File: config.mk
export PLATFORM = asap7
export DESIGN_NAME = nibble_adder_seq
export DESIGN_NICKNAME = d
export VERILOG_FILES = /design/src/rtl/nibble_adder_seq.sv
export SDC_FILE = /design/constraint.sdc
export NUM_CORES = 1
export LEC_CHECK = 0
export ABC_AREA = 0
export BUFFER_PORTS_ARGS = -buffer_cell BUFx4_ASAP7_75t_R
export CAP_MARGIN = 10
export CORE_UTILIZATION = 40
export CORNER = BC
export DETAILED_ROUTE_END_ITERATION = 7
export PLACE_DENSITY = 0.71
export SYNTH_ARGS = -nofsm -noshare
export SYNTH_HDL_FRONTEND = slang
export SYNTH_SLANG_ARGS = --single-unit
File: constraint.sdc
# times in ps, capacitances in fF
create_clock -name clk -period 570 [get_ports clk]
set_clock_uncertainty 10 [all_clocks]
set_input_delay 114 -clock clk [delete_from_list [all_inputs] [get_ports clk]]
set_output_delay 114 -clock clk [all_outputs]
set_load 2 [all_outputs]
File: src/rtl/nibble_adder_seq.sv
// ----------------------------------------------------------------------------
// nibble_adder_seq
//
// Multi-cycle WIDTH-bit adder/subtractor. One 4-bit ripple-carry slice is
// reused over four successive cycles, least significant nibble first. The
// sequencer handshake is start/busy/done; results are registered and held
// until the next completion.
//
// Configuration macro:
//   NIBBLE_ADDER_SUB_EN  defined   -> sub=1 computes a-b (B inverted, cin=1)
//                        undefined -> sub is ignored, every op is a+b, cin=0
//
// Parameters:
//   WIDTH   operand/result width, 13..16 (always exactly four nibble steps)
//
// Ports:
//   clk     in   rising-edge clock
//   rst_n   in   asynchronous active-low reset
//   start   in   request an operation (sampled only while busy=0)
//   sub     in   1: a-b, 0: a+b (sampled with start)
//   a, b    in   operands (sampled with start)
//   busy    out  operation in progress
//   done    out  one-cycle pulse when q/cout/zero update
//   q       out  result, modulo 2^WIDTH
//   cout    out  carry out of bit WIDTH-1 (subtraction: 1 = no borrow)
//   zero    out  q == 0
// ----------------------------------------------------------------------------

// 4-bit ripple-carry slice. Exposes the carry out of every bit so the
// caller can pick the carry out of a bit below the top of the nibble.
module nibble_slice (
    input  logic [3:0] a_i,
    input  logic [3:0] b_i,
    input  logic       c_i,
    output logic [3:0] s_o,
    output logic [3:0] co_o
);
    always_comb begin
        logic c;
        c    = c_i;
        s_o  = '0;
        co_o = '0;
        for (int i = 0; i < 4; i++) begin
            s_o[i]  = a_i[i] ^ b_i[i] ^ c;
            c       = (a_i[i] & b_i[i]) | (a_i[i] & c) | (b_i[i] & c);
            co_o[i] = c;
        end
    end
endmodule

module nibble_adder_seq #(
    parameter int WIDTH = 15
) (
    input  logic             clk,
    input  logic             rst_n,
    input  logic             start,
    input  logic             sub,
    input  logic [WIDTH-1:0] a,
    input  logic [WIDTH-1:0] b,
    output logic             busy,
    output logic             done,
    output logic [WIDTH-1:0] q,
    output logic             cout,
    output logic             zero
);
    // Bit position, within the top nibble, of operand bit WIDTH-1. Its
    // carry out is the true carry of the WIDTH-bit operation; anything the
    // slice produces above it comes from the zero-filled padding.
    localparam int TOPB = WIDTH - 13;

    typedef enum logic {
        IDLE = 1'b0,
        RUN  = 1'b1
    } state_t;

    state_t      state_q, state_d;
    logic [1:0]  step_q;
    logic [15:0] a_w_q;     // working operand A, zero-padded to 16 bits
    logic [15:0] b_w_q;     // working operand B (possibly inverted), padded
    logic        carry_q;   // carry into the current nibble
    logic [15:0] acc_q;     // sum nibbles collected so far
    logic [WIDTH-1:0] q_q;
    logic        cout_q;
    logic        zero_q;
    logic        done_q;

    // ------------------------------------------------------------------
    // Operand capture. Padding above WIDTH is zero on both operands, so
    // B is inverted at its own width before being extended.
    // ------------------------------------------------------------------
    logic [15:0] a_load;
    logic [15:0] b_load;
    logic        cin_load;

    assign a_load = 16'(a);

`ifdef NIBBLE_ADDER_SUB_EN
    // Two's complement subtraction: a + ~b + 1.
    assign b_load   = sub ? 16'(~b) : 16'(b);
    assign cin_load = sub;
`else
    // Subtraction not built: sub is accepted on the port and dropped.
    logic unused_sub;
    assign unused_sub = sub;
    assign b_load     = 16'(b);
    assign cin_load   = 1'b0;
`endif

    // ------------------------------------------------------------------
    // Shared slice, fed the nibble pair selected by the step counter.
    // ------------------------------------------------------------------
    logic [3:0] nib_a;
    logic [3:0] nib_b;
    logic [3:0] slice_s;
    logic [3:0] slice_co;
    logic       last_step;

    assign nib_a     = a_w_q[{step_q, 2'b00} +: 4];
    assign nib_b     = b_w_q[{step_q, 2'b00} +: 4];
    assign last_step = (step_q == 2'd3);

    nibble_slice u_slice (
        .a_i  (nib_a),
        .b_i  (nib_b),
        .c_i  (carry_q),
        .s_o  (slice_s),
        .co_o (slice_co)
    );

    // Intermediate per-bit carries are only needed at bit TOPB and bit 3.
    logic unused_co;
    assign unused_co = ^slice_co;

    // Accumulator including the nibble being produced this cycle; on the
    // last step this is the complete result.
    logic [15:0] acc_d;
    always_comb begin
        acc_d = acc_q;
        acc_d[{step_q, 2'b00} +: 4] = slice_s;
    end

    // ------------------------------------------------------------------
    // FSM: state register
    // ------------------------------------------------------------------
    always_ff @(posedge clk or negedge rst_n) begin
        if (!rst_n) begin
            state_q <= IDLE;
        end else begin
            state_q <= state_d;
        end
    end

    // ------------------------------------------------------------------
    // FSM: next state
    // ------------------------------------------------------------------
    always_comb begin
        state_d = state_q;
        unique case (state_q)
            IDLE: if (start)     state_d = RUN;
            RUN:  if (last_step) state_d = IDLE;
            default:             state_d = IDLE;
        endcase
    end

    // ------------------------------------------------------------------
    // FSM: outputs (all driven straight from registers)
    // ------------------------------------------------------------------
    always_comb begin
        busy = (state_q == RUN);
        done = done_q;
        q    = q_q;
        cout = cout_q;
        zero = zero_q;
    end

    // ------------------------------------------------------------------
    // Datapath registers
    // ------------------------------------------------------------------
    always_ff @(posedge clk or negedge rst_n) begin
        if (!rst_n) begin
            step_q  <= '0;
            a_w_q   <= '0;
            b_w_q   <= '0;
            carry_q <= 1'b0;
            acc_q   <= '0;
            q_q     <= '0;
            cout_q  <= 1'b0;
            zero_q  <= 1'b0;
            done_q  <= 1'b0;
        end else begin
            // done is a single-cycle pulse, re-armed only by a completion.
            done_q <= (state_q == RUN) && last_step;

            unique case (state_q)
                IDLE: begin
                    // start is only looked at here, so a start during RUN
                    // neither queues nor resamples the operands.
                    if (start) begin
                        a_w_q   <= a_load;
                        b_w_q   <= b_load;
                        carry_q <= cin_load;
                        step_q  <= 2'd0;
                        acc_q   <= '0;
                    end
                end
                RUN: begin
                    acc_q   <= acc_d;
                    carry_q <= slice_co[3];
                    step_q  <= step_q + 2'd1;
                    if (last_step) begin
                        q_q    <= acc_d[WIDTH-1:0];
                        cout_q <= slice_co[TOPB];
                        zero_q <= (acc_d[WIDTH-1:0] == '0);
                    end
                end
                default: ;
            endcase
        end
    end

endmodule

==> results_dict.tcl, run 1 <==
set metrics [dict create \
    grt_pass1_wl_mm 1.44 \
    drive_gt1_frac 0.278 \
    power_uw 1150 \
    synthDistinctLibCells 31 \
    regArea_um2 25.4 \
    final_hold_viol_count 0 \
    irDropWorstVdd_v 0.00688 \
    wl_per_cell_um 1.64 \
    port_buffers 51 \
    postSynthCellCount 334 \
    die_w_um 13.2 \
    p_per_area_nw_per_um2 19200 \
    cts_resized 0 \
    start_util 0.404 \
    diodes 0 \
    slowest_stage "DFFASRHQNx1" \
    core_area_um2 123 \
    slew_violations 0 \
    path_clk_slew_ps 16 \
    rsz0062_at_grt "no" \
    first_global_vias 3044 \
    slowest_delay_ps 106 \
    synth-seq-cells 67 \
    fillers 669 \
    vias_per_cell 6.05 \
    cts_tree "built" \
    fin_nets 482 \
    crit_fanout 26 \
    min_path_type "flip-flop to flip-flop" \
    critPathArrivalTime_ps 463 \
    cts_hold_buffers 0 \
    vias 3220 \
    wirelength_um 870 \
    worstPathRequired_ps 589 \
    p_leak_uw 0.0275 \
    place_congestion 0.552 \
    drtIter0Drc 51 \
    crit_path_start_kind "flip-flop" \
    htree_levels 3 \
    critPathBufInv 3 \
    cts_setup_buffers 0 \
    root_buffer "BUFx4" \
    preCtsSetupSlack_ps 134 \
    cts.sinks 67 \
    finalSetupTns_ps 0 \
    synth_area_per_cell_um2 0.149 \
    final_area_um2 60.2 \
    cts_buffers 9 \
    synthTopCellsByArea "DFFASRHQNx1, AO21x1, OA21x2" \
    grt.total_usage 0.0635 \
    ys_warn_count 1 \
    timing.rr.start "step_q[1]$_DFFE_PN0P_" \
    path_depth 13 \
    worst_r2r_endpoint "zero$_DFFE_PN0P_" \
    r2r_setup_slack_ps 126 \
    critPathCapture "zero$_DFFE_PN0P_" \
    grt_max_degree 68 \
    clkLatencyLatePin_ps 46 \
    critPathKind "flip-flop to flip-flop" \
    crit_start "step_q[1]$_DFFE_PN0P_" \
    firstDrtPassIters 4 \
    final-setup-viol-count 0 \
    netlist.area_leader.share 0.511 \
    synth_top_area_cell "DFFASRHQNx1" \
    place_area_um2 58.5 \
    period_needed_ps 444 \
    grt-ovfl-total 0 \
    fin_ws_ps 126 \
    hpwlAfterDp_um 637 \
    worstMarginPinSlew_ps 183 \
    reg2reg_depth 13 \
    die_y_um 13.2 \
    ant_nets 0 \
    status "finished clean" \
    worst_setup_path_end_kind "flip-flop" \
    rows 41 \
    maxCapViolCount 0 \
    syn_area_um2 49.7 \
    area_growth_pct 21.0 \
    yosysSeqAreaShare 0.511 \
    dieArea_um2 173 \
    holdPathStages 1 \
    cp_common_cell "FAx1" \
    fin_crit_sh 0.778 \
    drc 0 \
    max_freq_ghz 2.25 \
    critical_path.cell_chain "INVx2 -> OAI21x1 -> AO21x1 -> FAx1 -> INVx1 -> FAx1 -> FAx1 -> INVx1 -> AND3x1 -> OA21x2 -> AND3x1 -> NAND2x1 -> OAI22x1" \
    multi_input_area_um2 20.5 \
    critical_path.top_delay_family "adder cells" \
    io-pin-count 53 \
    cts_buffer_depth 2 \
    relSlewSlack 0.428 \
]
area by class of cell:
cell class | instances | share of cell area
Clock buffer | 13 | 0.0245
Clock inverter | 3 | 0.00412
Multi-Input combinational cell | 205 | 0.341
Sequential cell | 67 | 0.422
Tie cell | 67 | 0.0487
Timing Repair Buffer | 53 | 0.0894
Tap cell | 82 | 0.0397
Inverter | 42 | 0.0312
power breakdown:
part,internal (uW),switching (uW),leakage (uW)
clock network,64.6,63.4,0.00133
logic,319,341,0.0185
registers,293,73.0,0.00766
total,677,478,0.0275
Yosys cell counts (all sizes together):
cell type	number
OAI21	6
XOR2	1
OR3	3
AND5	1
TIEHI	1
BUF	19
AOI21	1
AND4	1
OA211	11
AO21	45
OR2	7
NAND2	29
AO32	3
AND2	8
FA	3
INV	42
NOR2	20
AND3	25
OA21	24
DFFASRHQN	67
OAI22	15
AOI211	1
AO22	1
cells in the final DEF (no fill, tap or decap), types with 2 or more instances in the layout:
cell | synthesis | layout
INVx4 | 0 | 2
NAND2x1 | 27 | 27
DFFASRHQNx1 | 67 | 67
OR3x1 | 3 | 3
OA211x2 | 11 | 11
INVx1 | 40 | 40
FAx1 | 3 | 3
BUFx4 | 0 | 60
TIEHIx1 | 1 | 67
NOR2x1 | 20 | 20
BUFx2 | 10 | 2
AO32x1 | 3 | 3
OA21x2 | 24 | 24
NAND2x2 | 2 | 2
BUFx3 | 3 | 2
INVx3 | 1 | 2
AND2x2 | 8 | 8
OAI21x1 | 6 | 6
AO21x1 | 45 | 45
AND3x1 | 24 | 24
OR2x2 | 7 | 7
OAI22x1 | 15 | 15
cell families (layout without fill, tap and decap cells):
| logic type | after synthesis | after routing | share of synthesized area |
|---|---|---|---|
| AOI/OAI and AO/OA | 107 | 107 | 0.228 |
| and+or+nand+nor | 94 | 94 | 0.169 |
| DFF | 67 | 67 | 0.511 |
| xor gates and xnor gates | 1 | 1 | 0.00322 |
| adders and majority gates | 3 | 3 | 0.0123 |
| other | 1 | 67 | 0.000879 |
| buffers and inverters | 61 | 111 | 0.0765 |
stage by stage:
| stage | cells | utilization | hold slack [ps] |
|---|---|---|---|
| 3_5_place_dp | 516 | 0.475 | 27.9 |
| 6_report | 532 | 0.489 | 27.9 |
| 3_3_place_gp | 516 | 0.475 | 27.5 |
| 4_1_cts | 532 | 0.489 | 28.1 |
| 5_1_grt | 532 | 0.489 | 29.6 |
| 2_1_floorplan | 400 | - | 26.2 |
worst min-delay path by stage:
stage / endpoint / startpoint
3_5_place_dp: acc_q[14]$_DFFE_PN0P_ / acc_q[14]$_DFFE_PN0P_
2_1_floorplan: acc_q[14]$_DFFE_PN0P_ / acc_q[14]$_DFFE_PN0P_
4_1_cts: acc_q[14]$_DFFE_PN0P_ / acc_q[14]$_DFFE_PN0P_
6_report: acc_q[14]$_DFFE_PN0P_ / acc_q[14]$_DFFE_PN0P_
5_1_grt: acc_q[14]$_DFFE_PN0P_ / acc_q[14]$_DFFE_PN0P_
3_3_place_gp: acc_q[14]$_DFFE_PN0P_ / acc_q[14]$_DFFE_PN0P_
flip-flops by register name (all words and copies together) (netlist names):
register	flops
b_w_q	15
busy	1
cout	1
q	15
step_q	2
zero	1
carry_q	1
done	1
a_w_q	15
acc_q	15
layer usage:
metal | vias to the layer above | global-route usage | wire length (um)
M7 | - | 0 | 0
M6 | 0 | 0 | 0
M5 | 0 | 0.0172 | 22
M4 | 28 | 0.0254 | 78
M3 | 163 | 0.130 | 442
M2 | 1763 | 0.138 | 327
M1 | 1266 | - | -
No activity file was read; power rests on OpenSTA's default activity.
==> run 2, diff against run 1 <==
- ABC_AREA: 0 -> 1
- clock period: 570 -> 440 ps (I/O delays scaled with it)
==> results_dict.tcl, run 2 <==
set metrics [dict create \
    status "finished clean" \
    p_per_area_nw_per_um2 23900 \
    drtIter0Drc 93 \
    min_path_type "flip-flop to flip-flop" \
    postSynthCellCount 355 \
    grt_pass1_wl_mm 1.51 \
    maxCapViolCount 0 \
    seqPwrFrac 0.302 \
    synth_top_area_cell "DFFASRHQNx1" \
    cts_hold_buffers 0 \
    synth.most_common_cell "DFFASRHQNx1" \
    die_y_um 13.4 \
    slew_violations 0 \
    final_cell_mix "DFFASRHQNx1, TIEHIx1, NOR2x1, BUFx4, INVx1" \
    htree_levels 3 \
    firstDrtPassIters 4 \
    max_freq_ghz 2.43 \
    finalSetupTns_ps 0 \
    drc 0 \
    grt-ovfl-total 0 \
    wirelength_um 890 \
    ys_warn_count 1 \
    port_buffers 51 \
    synth_commonest_cells "DFFASRHQNx1, NOR2x1, INVx1, AO21x1, NAND2x1" \
    m4WireLength_um 87 \
    vias 3229 \
    synthDistinctLibCells 30 \
    numPlacedInstances 544 \
    fillers 642 \
    drive_gt1_frac 0.201 \
    stdcell_count 559 \
    hpwlAfterDp_um 660 \
    slowest_delay_ps 72 \
    wl_per_cell_um 1.59 \
    wl_m3_um 427 \
    final-setup-viol-count 0 \
    root_buffer "BUFx4" \
    start_util 0.413 \
    p_clk_frac 0.114 \
    slowest_stage "DFFASRHQNx1" \
    worstMarginPinSlew_ps 201 \
    synth-seq-cells 67 \
    cts_setup_buffers 0 \
    diodes 0 \
    yosysSeqAreaShare 0.493 \
    p_comb_frac 0.584 \
    power_uw 1500 \
    place_congestion 0.535 \
    cts.sinks 67 \
    rsz0062_at_grt "no" \
    switching_share 0.450 \
    path_clk_slew_ps 15 \
    first_global_vias 3176 \
    relSlewSlack 0.372 \
    critPathArrivalTime_ps 442 \
    irDropWorstVdd_v 0.00802 \
    ant_nets 0 \
    p_int_uw 824 \
    die_w_um 13.4 \
    fin_nets 510 \
    grt.total_usage 0.0651 \
    synthTopCellsByArea "DFFASRHQNx1, NOR2x1, AO21x1" \
    async_flop_share 1.00 \
    critPathKind "flip-flop to flip-flop" \
    grt_max_degree 68 \
    synth_area_per_cell_um2 0.145 \
    dieArea_um2 178 \
    period_needed_ps 412 \
    crit_fanout 9 \
    cts_resized 0 \
    cts_tree "built" \
    clkLatencyLatePin_ps 46 \
    area_growth_pct 21.8 \
    worst_setup_path_end_kind "flip-flop" \
    fin_crit_sh 0.936 \
    synth_ff_type "DFFASRHQNx1" \
    netlist.area_leader.share 0.493 \
    core_area_um2 125 \
    final_hold_viol_count 0 \
    vias_per_cell 5.78 \
    p_switching_uw 674 \
    io-pin-count 53 \
    critical_path.cell_chain "INVx4 -> NAND2x2 -> OAI22x1 -> AO221x1 -> FAx1 -> INVx1 -> FAx1 -> FAx1 -> INVx1 -> OAI21x1 -> NOR2x1 -> NAND2x1 -> NOR3x1 -> NAND3x1 -> OAI21x1" \
    p_leak_uw 0.0279 \
    cts_buffers 9 \
    cts_buffer_depth 2 \
    worstPathRequired_ps 470 \
    wl_m2_um 353 \
    crit_path_start_kind "flip-flop" \
    fin_util 0.503 \
    syn_area_um2 51.6 \
    rows 41 \
    fin_hold_ws_ps 29.8 \
    cp_common_cell "FAx1" \
]
## run 2: path summary, 6_finish.rpt
path,startpoint,to,slack (ps),cells past startpoint
max in group asynchronous,rst_n,b_w_q[9]$_DFFE_PN0P_,333,1
min in group asynchronous,rst_n,done$_DFF_PN0_,55,1
setup / recovery,step_q[1]$_DFFE_PN0P_,zero$_DFFE_PN0P_,28,15
setup reg to reg,step_q[1]$_DFFE_PN0P_,zero$_DFFE_PN0P_,28,15
hold reg to reg,acc_q[8]$_DFFE_PN0P_,acc_q[8]$_DFFE_PN0P_,30,1
hold / removal,acc_q[8]$_DFFE_PN0P_,acc_q[8]$_DFFE_PN0P_,30,1
## run 2: cell type report
class / instances / area (um^2) / area share
well taps: 82 / 2.39 / 0.0381
inverters: 55 / 2.51 / 0.0399
flip-flops and latches: 67 / 25.4 / 0.404
multi-input cells: 215 / 22.0 / 0.350
clock buffers: 14 / 1.69 / 0.0269
tie cells: 67 / 2.93 / 0.0466
repair buffers: 58 / 5.82 / 0.0926
clock inverters: 1 / 0.0729 / 0.00116
## run 2: routing by layer
metal,track usage,up-vias,part of all wire
M3,0.125,159,0.48
M1,-,1296,-
M7,0,-,0
M5,0.0169,0,0.024
M4,0.0264,23,0.098
M6,0,0,0
M2,0.152,1751,0.40
## run 2: stage by stage
stage	cell area (um^2)	setup slack (ps)
finish	62.8	28.0
CTS	62.8	28.6
detailed placement	61.1	34.4
floorplan	54.5	64.3
global route	62.8	6.29
global placement	61.1	40.2
## run 2: cell families after synthesis
kind of cell	share of synthesized area
compound gates	0.210
flops	0.493
fa+ha+maj	0.0119
buf+inv	0.0797
simple gates	0.205
other cells	0.000848
## run 2: power groups by stage
stage | clock [uW] | combinational, uW | sequential, uW
4_1_cts | 172 | 877 | 454
2_1_floorplan | 0 | 761 | 443
6_report | 171 | 875 | 453
3_3_place_gp | 0 | 864 | 458
5_1_grt | 179 | 920 | 460
3_5_place_dp | 0 | 874 | 459
## run 2: critical path, delay by kind of cell (launching register included)
kind,cells,cell delay [ps]
AO/OA/AOI/OAI,4,71
adder cells (fa/ha/maj),3,112
buffers and inverters,3,59
flip-flops,1,72
AND/OR/NAND/NOR,5,76
==> run 3, diff against run 2 <==
- ABC_AREA: 1 -> 0
- CTS_CLUSTER_SIZE: not set -> 28
==> results_dict.tcl, run 3 (synthesis results as in run 1) <==
set metrics [dict create \
    vias_per_cell 6.03 \
    cts_resized 0 \
    ant_nets 0 \
    drive_gt1_frac 0.287 \
    core_area_um2 123 \
    irDropWorstVdd_v 0.00845 \
    worst_setup_path_end_kind "flip-flop" \
    dieArea_um2 173 \
    drc 0 \
    rows 41 \
    crit_path_start_kind "flip-flop" \
    switching_share 0.408 \
    finalSetupTns_ps 0 \
    critPathArrivalTime_ps 407 \
    drtIter0Drc 76 \
    cts.sinks 67 \
    root_buffer "BUFx4" \
    p_switching_uw 627 \
    cp_common_cell "FAx1" \
    fin_crit_sh 0.878 \
    first_global_vias 3091 \
    p_clk_frac 0.110 \
    hpwlAfterDp_um 639 \
    p_comb_frac 0.594 \
    critical_path.cell_chain "INVx2 -> OAI21x1 -> AO21x1 -> FAx1 -> INVx1 -> FAx1 -> FAx1 -> BUFx3 -> INVx1 -> AND3x1 -> OA21x2 -> AND3x1 -> NAND2x1 -> OAI22x1" \
    path_clk_slew_ps 18 \
    status "finished clean" \
    worstMarginPinSlew_ps 184 \
    period_needed_ps 386 \
    wl_per_cell_um 1.62 \
    vias 3246 \
    cts_setup_buffers 0 \
    cts_buffers 9 \
    cts_tree "built" \
    stdcell_count 538 \
    start_util 0.404 \
    area_growth_pct 22.2 \
    die_y_um 13.2 \
    critPathBufInv 4 \
    firstDrtPassIters 6 \
    final-setup-viol-count 0 \
    seqPwrFrac 0.297 \
    port_buffers 51 \
    final_area_um2 60.8 \
    crit_fanout 16 \
    maxCapViolCount 0 \
    grt.total_usage 0.0647 \
    rsz0062_at_grt "no" \
    fin_nets 488 \
    cts_buffer_depth 2 \
    grt_pass1_wl_mm 1.46 \
    numPlacedInstances 522 \
    place_area_um2 59.0 \
    cts_hold_buffers 0 \
    p_per_area_nw_per_um2 25300 \
    min_path_type "flip-flop to flip-flop" \
    critPathKind "flip-flop to flip-flop" \
    p_int_uw 910 \
    clkLatencyLatePin_ps 47 \
    place_congestion 0.534 \
    max_freq_ghz 2.59 \
    critical_path.top_delay_family "adder cells" \
    relSlewSlack 0.426 \
    power_uw 1540 \
    wirelength_um 870 \
    p_leak_uw 0.0280 \
    slowest_stage "DFFASRHQNx1" \
    diodes 0 \
    final_cell_mix "DFFASRHQNx1, TIEHIx1, BUFx4, AO21x1, INVx1" \
    final_hold_viol_count 0 \
    slew_violations 0 \
    grt_max_degree 68 \
    fillers 648 \
    die_w_um 13.2 \
    slowest_delay_ps 82 \
    grt-ovfl-total 0 \
    htree_levels 3 \
    worstPathRequired_ps 460 \
    io-pin-count 53 \
]
[run 3: changes by cell type in the layout (fill, tap and decap cells not counted), moves of 4 or more]
cell | previous run | this run
INVx1 | 52 | 40
OA22x2 | 4 | 0
AND3x1 | 3 | 24
OAI21x1 | 13 | 6
OAI22x1 | 6 | 15
OR2x2 | 0 | 7
AO22x1 | 10 | 1
AND2x2 | 3 | 8
OA211x2 | 0 | 11
NOR2x1 | 66 | 20
OA21x2 | 4 | 24
AOI21x1 | 13 | 1
[run 3: power by group through the flow]
stage	Sequential, uW	Clock (uW)	Combinational (uW)
after CTS	457	170	915
final	456	169	913
after floorplan	448	0	767
after detailed placement	463	0	913
after global placement	461	0	906
after global routing	463	177	957
[run 3: worst reg2reg max path, stage delays in order (launching register included)]
cell and delay, ps:
DFFASRHQNx1 82, INVx2 38, OAI21x1 17, AO21x1 19
FAx1 14, INVx1 14, FAx1 20, FAx1 54
BUFx3 20, INVx1 11, AND3x1 19, OA21x2 16
AND3x1 20, NAND2x1 8, OAI22x1 10
[run 3: path summary, 6_finish.rpt]
kind                                        from  slack (ps)                     to  cells past startpoint
max                        step_q[1]$_DFFE_PN0P_          54       zero$_DFFE_PN0P_                     14
min                            q[14]$_DFFE_PN0P_          28      q[14]$_DFFE_PN0P_                      1
max reg2reg                step_q[1]$_DFFE_PN0P_          54       zero$_DFFE_PN0P_                     14
min reg2reg                    q[14]$_DFFE_PN0P_          28      q[14]$_DFFE_PN0P_                      1
max in group asynchronous                  rst_n         321  acc_q[13]$_DFFE_PN0P_                      1
min in group asynchronous                  rst_n          41      q[11]$_DFFE_PN0P_                      1
[run 3: metal layers]
layer | up-vias | wire [um] | share of wire | GRT usage
M1 | 1278 | - | - | -
M2 | 1760 | 324 | 0.37 | 0.143
M3 | 179 | 437 | 0.50 | 0.129
M4 | 29 | 80 | 0.092 | 0.0220
M5 | 0 | 28 | 0.032 | 0.0243
M6 | 0 | 0 | 0 | 0
M7 | - | 0 | 0 | 0
[run 3: cell type report]
type	count	area, um^2	share of cell area
tie	67	2.93	0.0482
inverter	42	1.88	0.0310
tap	82	2.39	0.0393
timing repair buffer	59	5.90	0.0972
multi-input combinational	205	20.5	0.337
clock buffer	13	1.52	0.0250
sequential	67	25.4	0.418
clock inverter	3	0.248	0.00408
[run 3: stage by stage]
stage                      util  hold slack, ps  setup WS [ps]
after floorplan               -            26.2           65.4
after global placement    0.479            27.4           58.1
after detailed placement  0.479            28.5           57.3
after CTS                 0.493            28.7           54.8
after global routing      0.493            29.9           38.5
final                     0.493            28.3           53.5
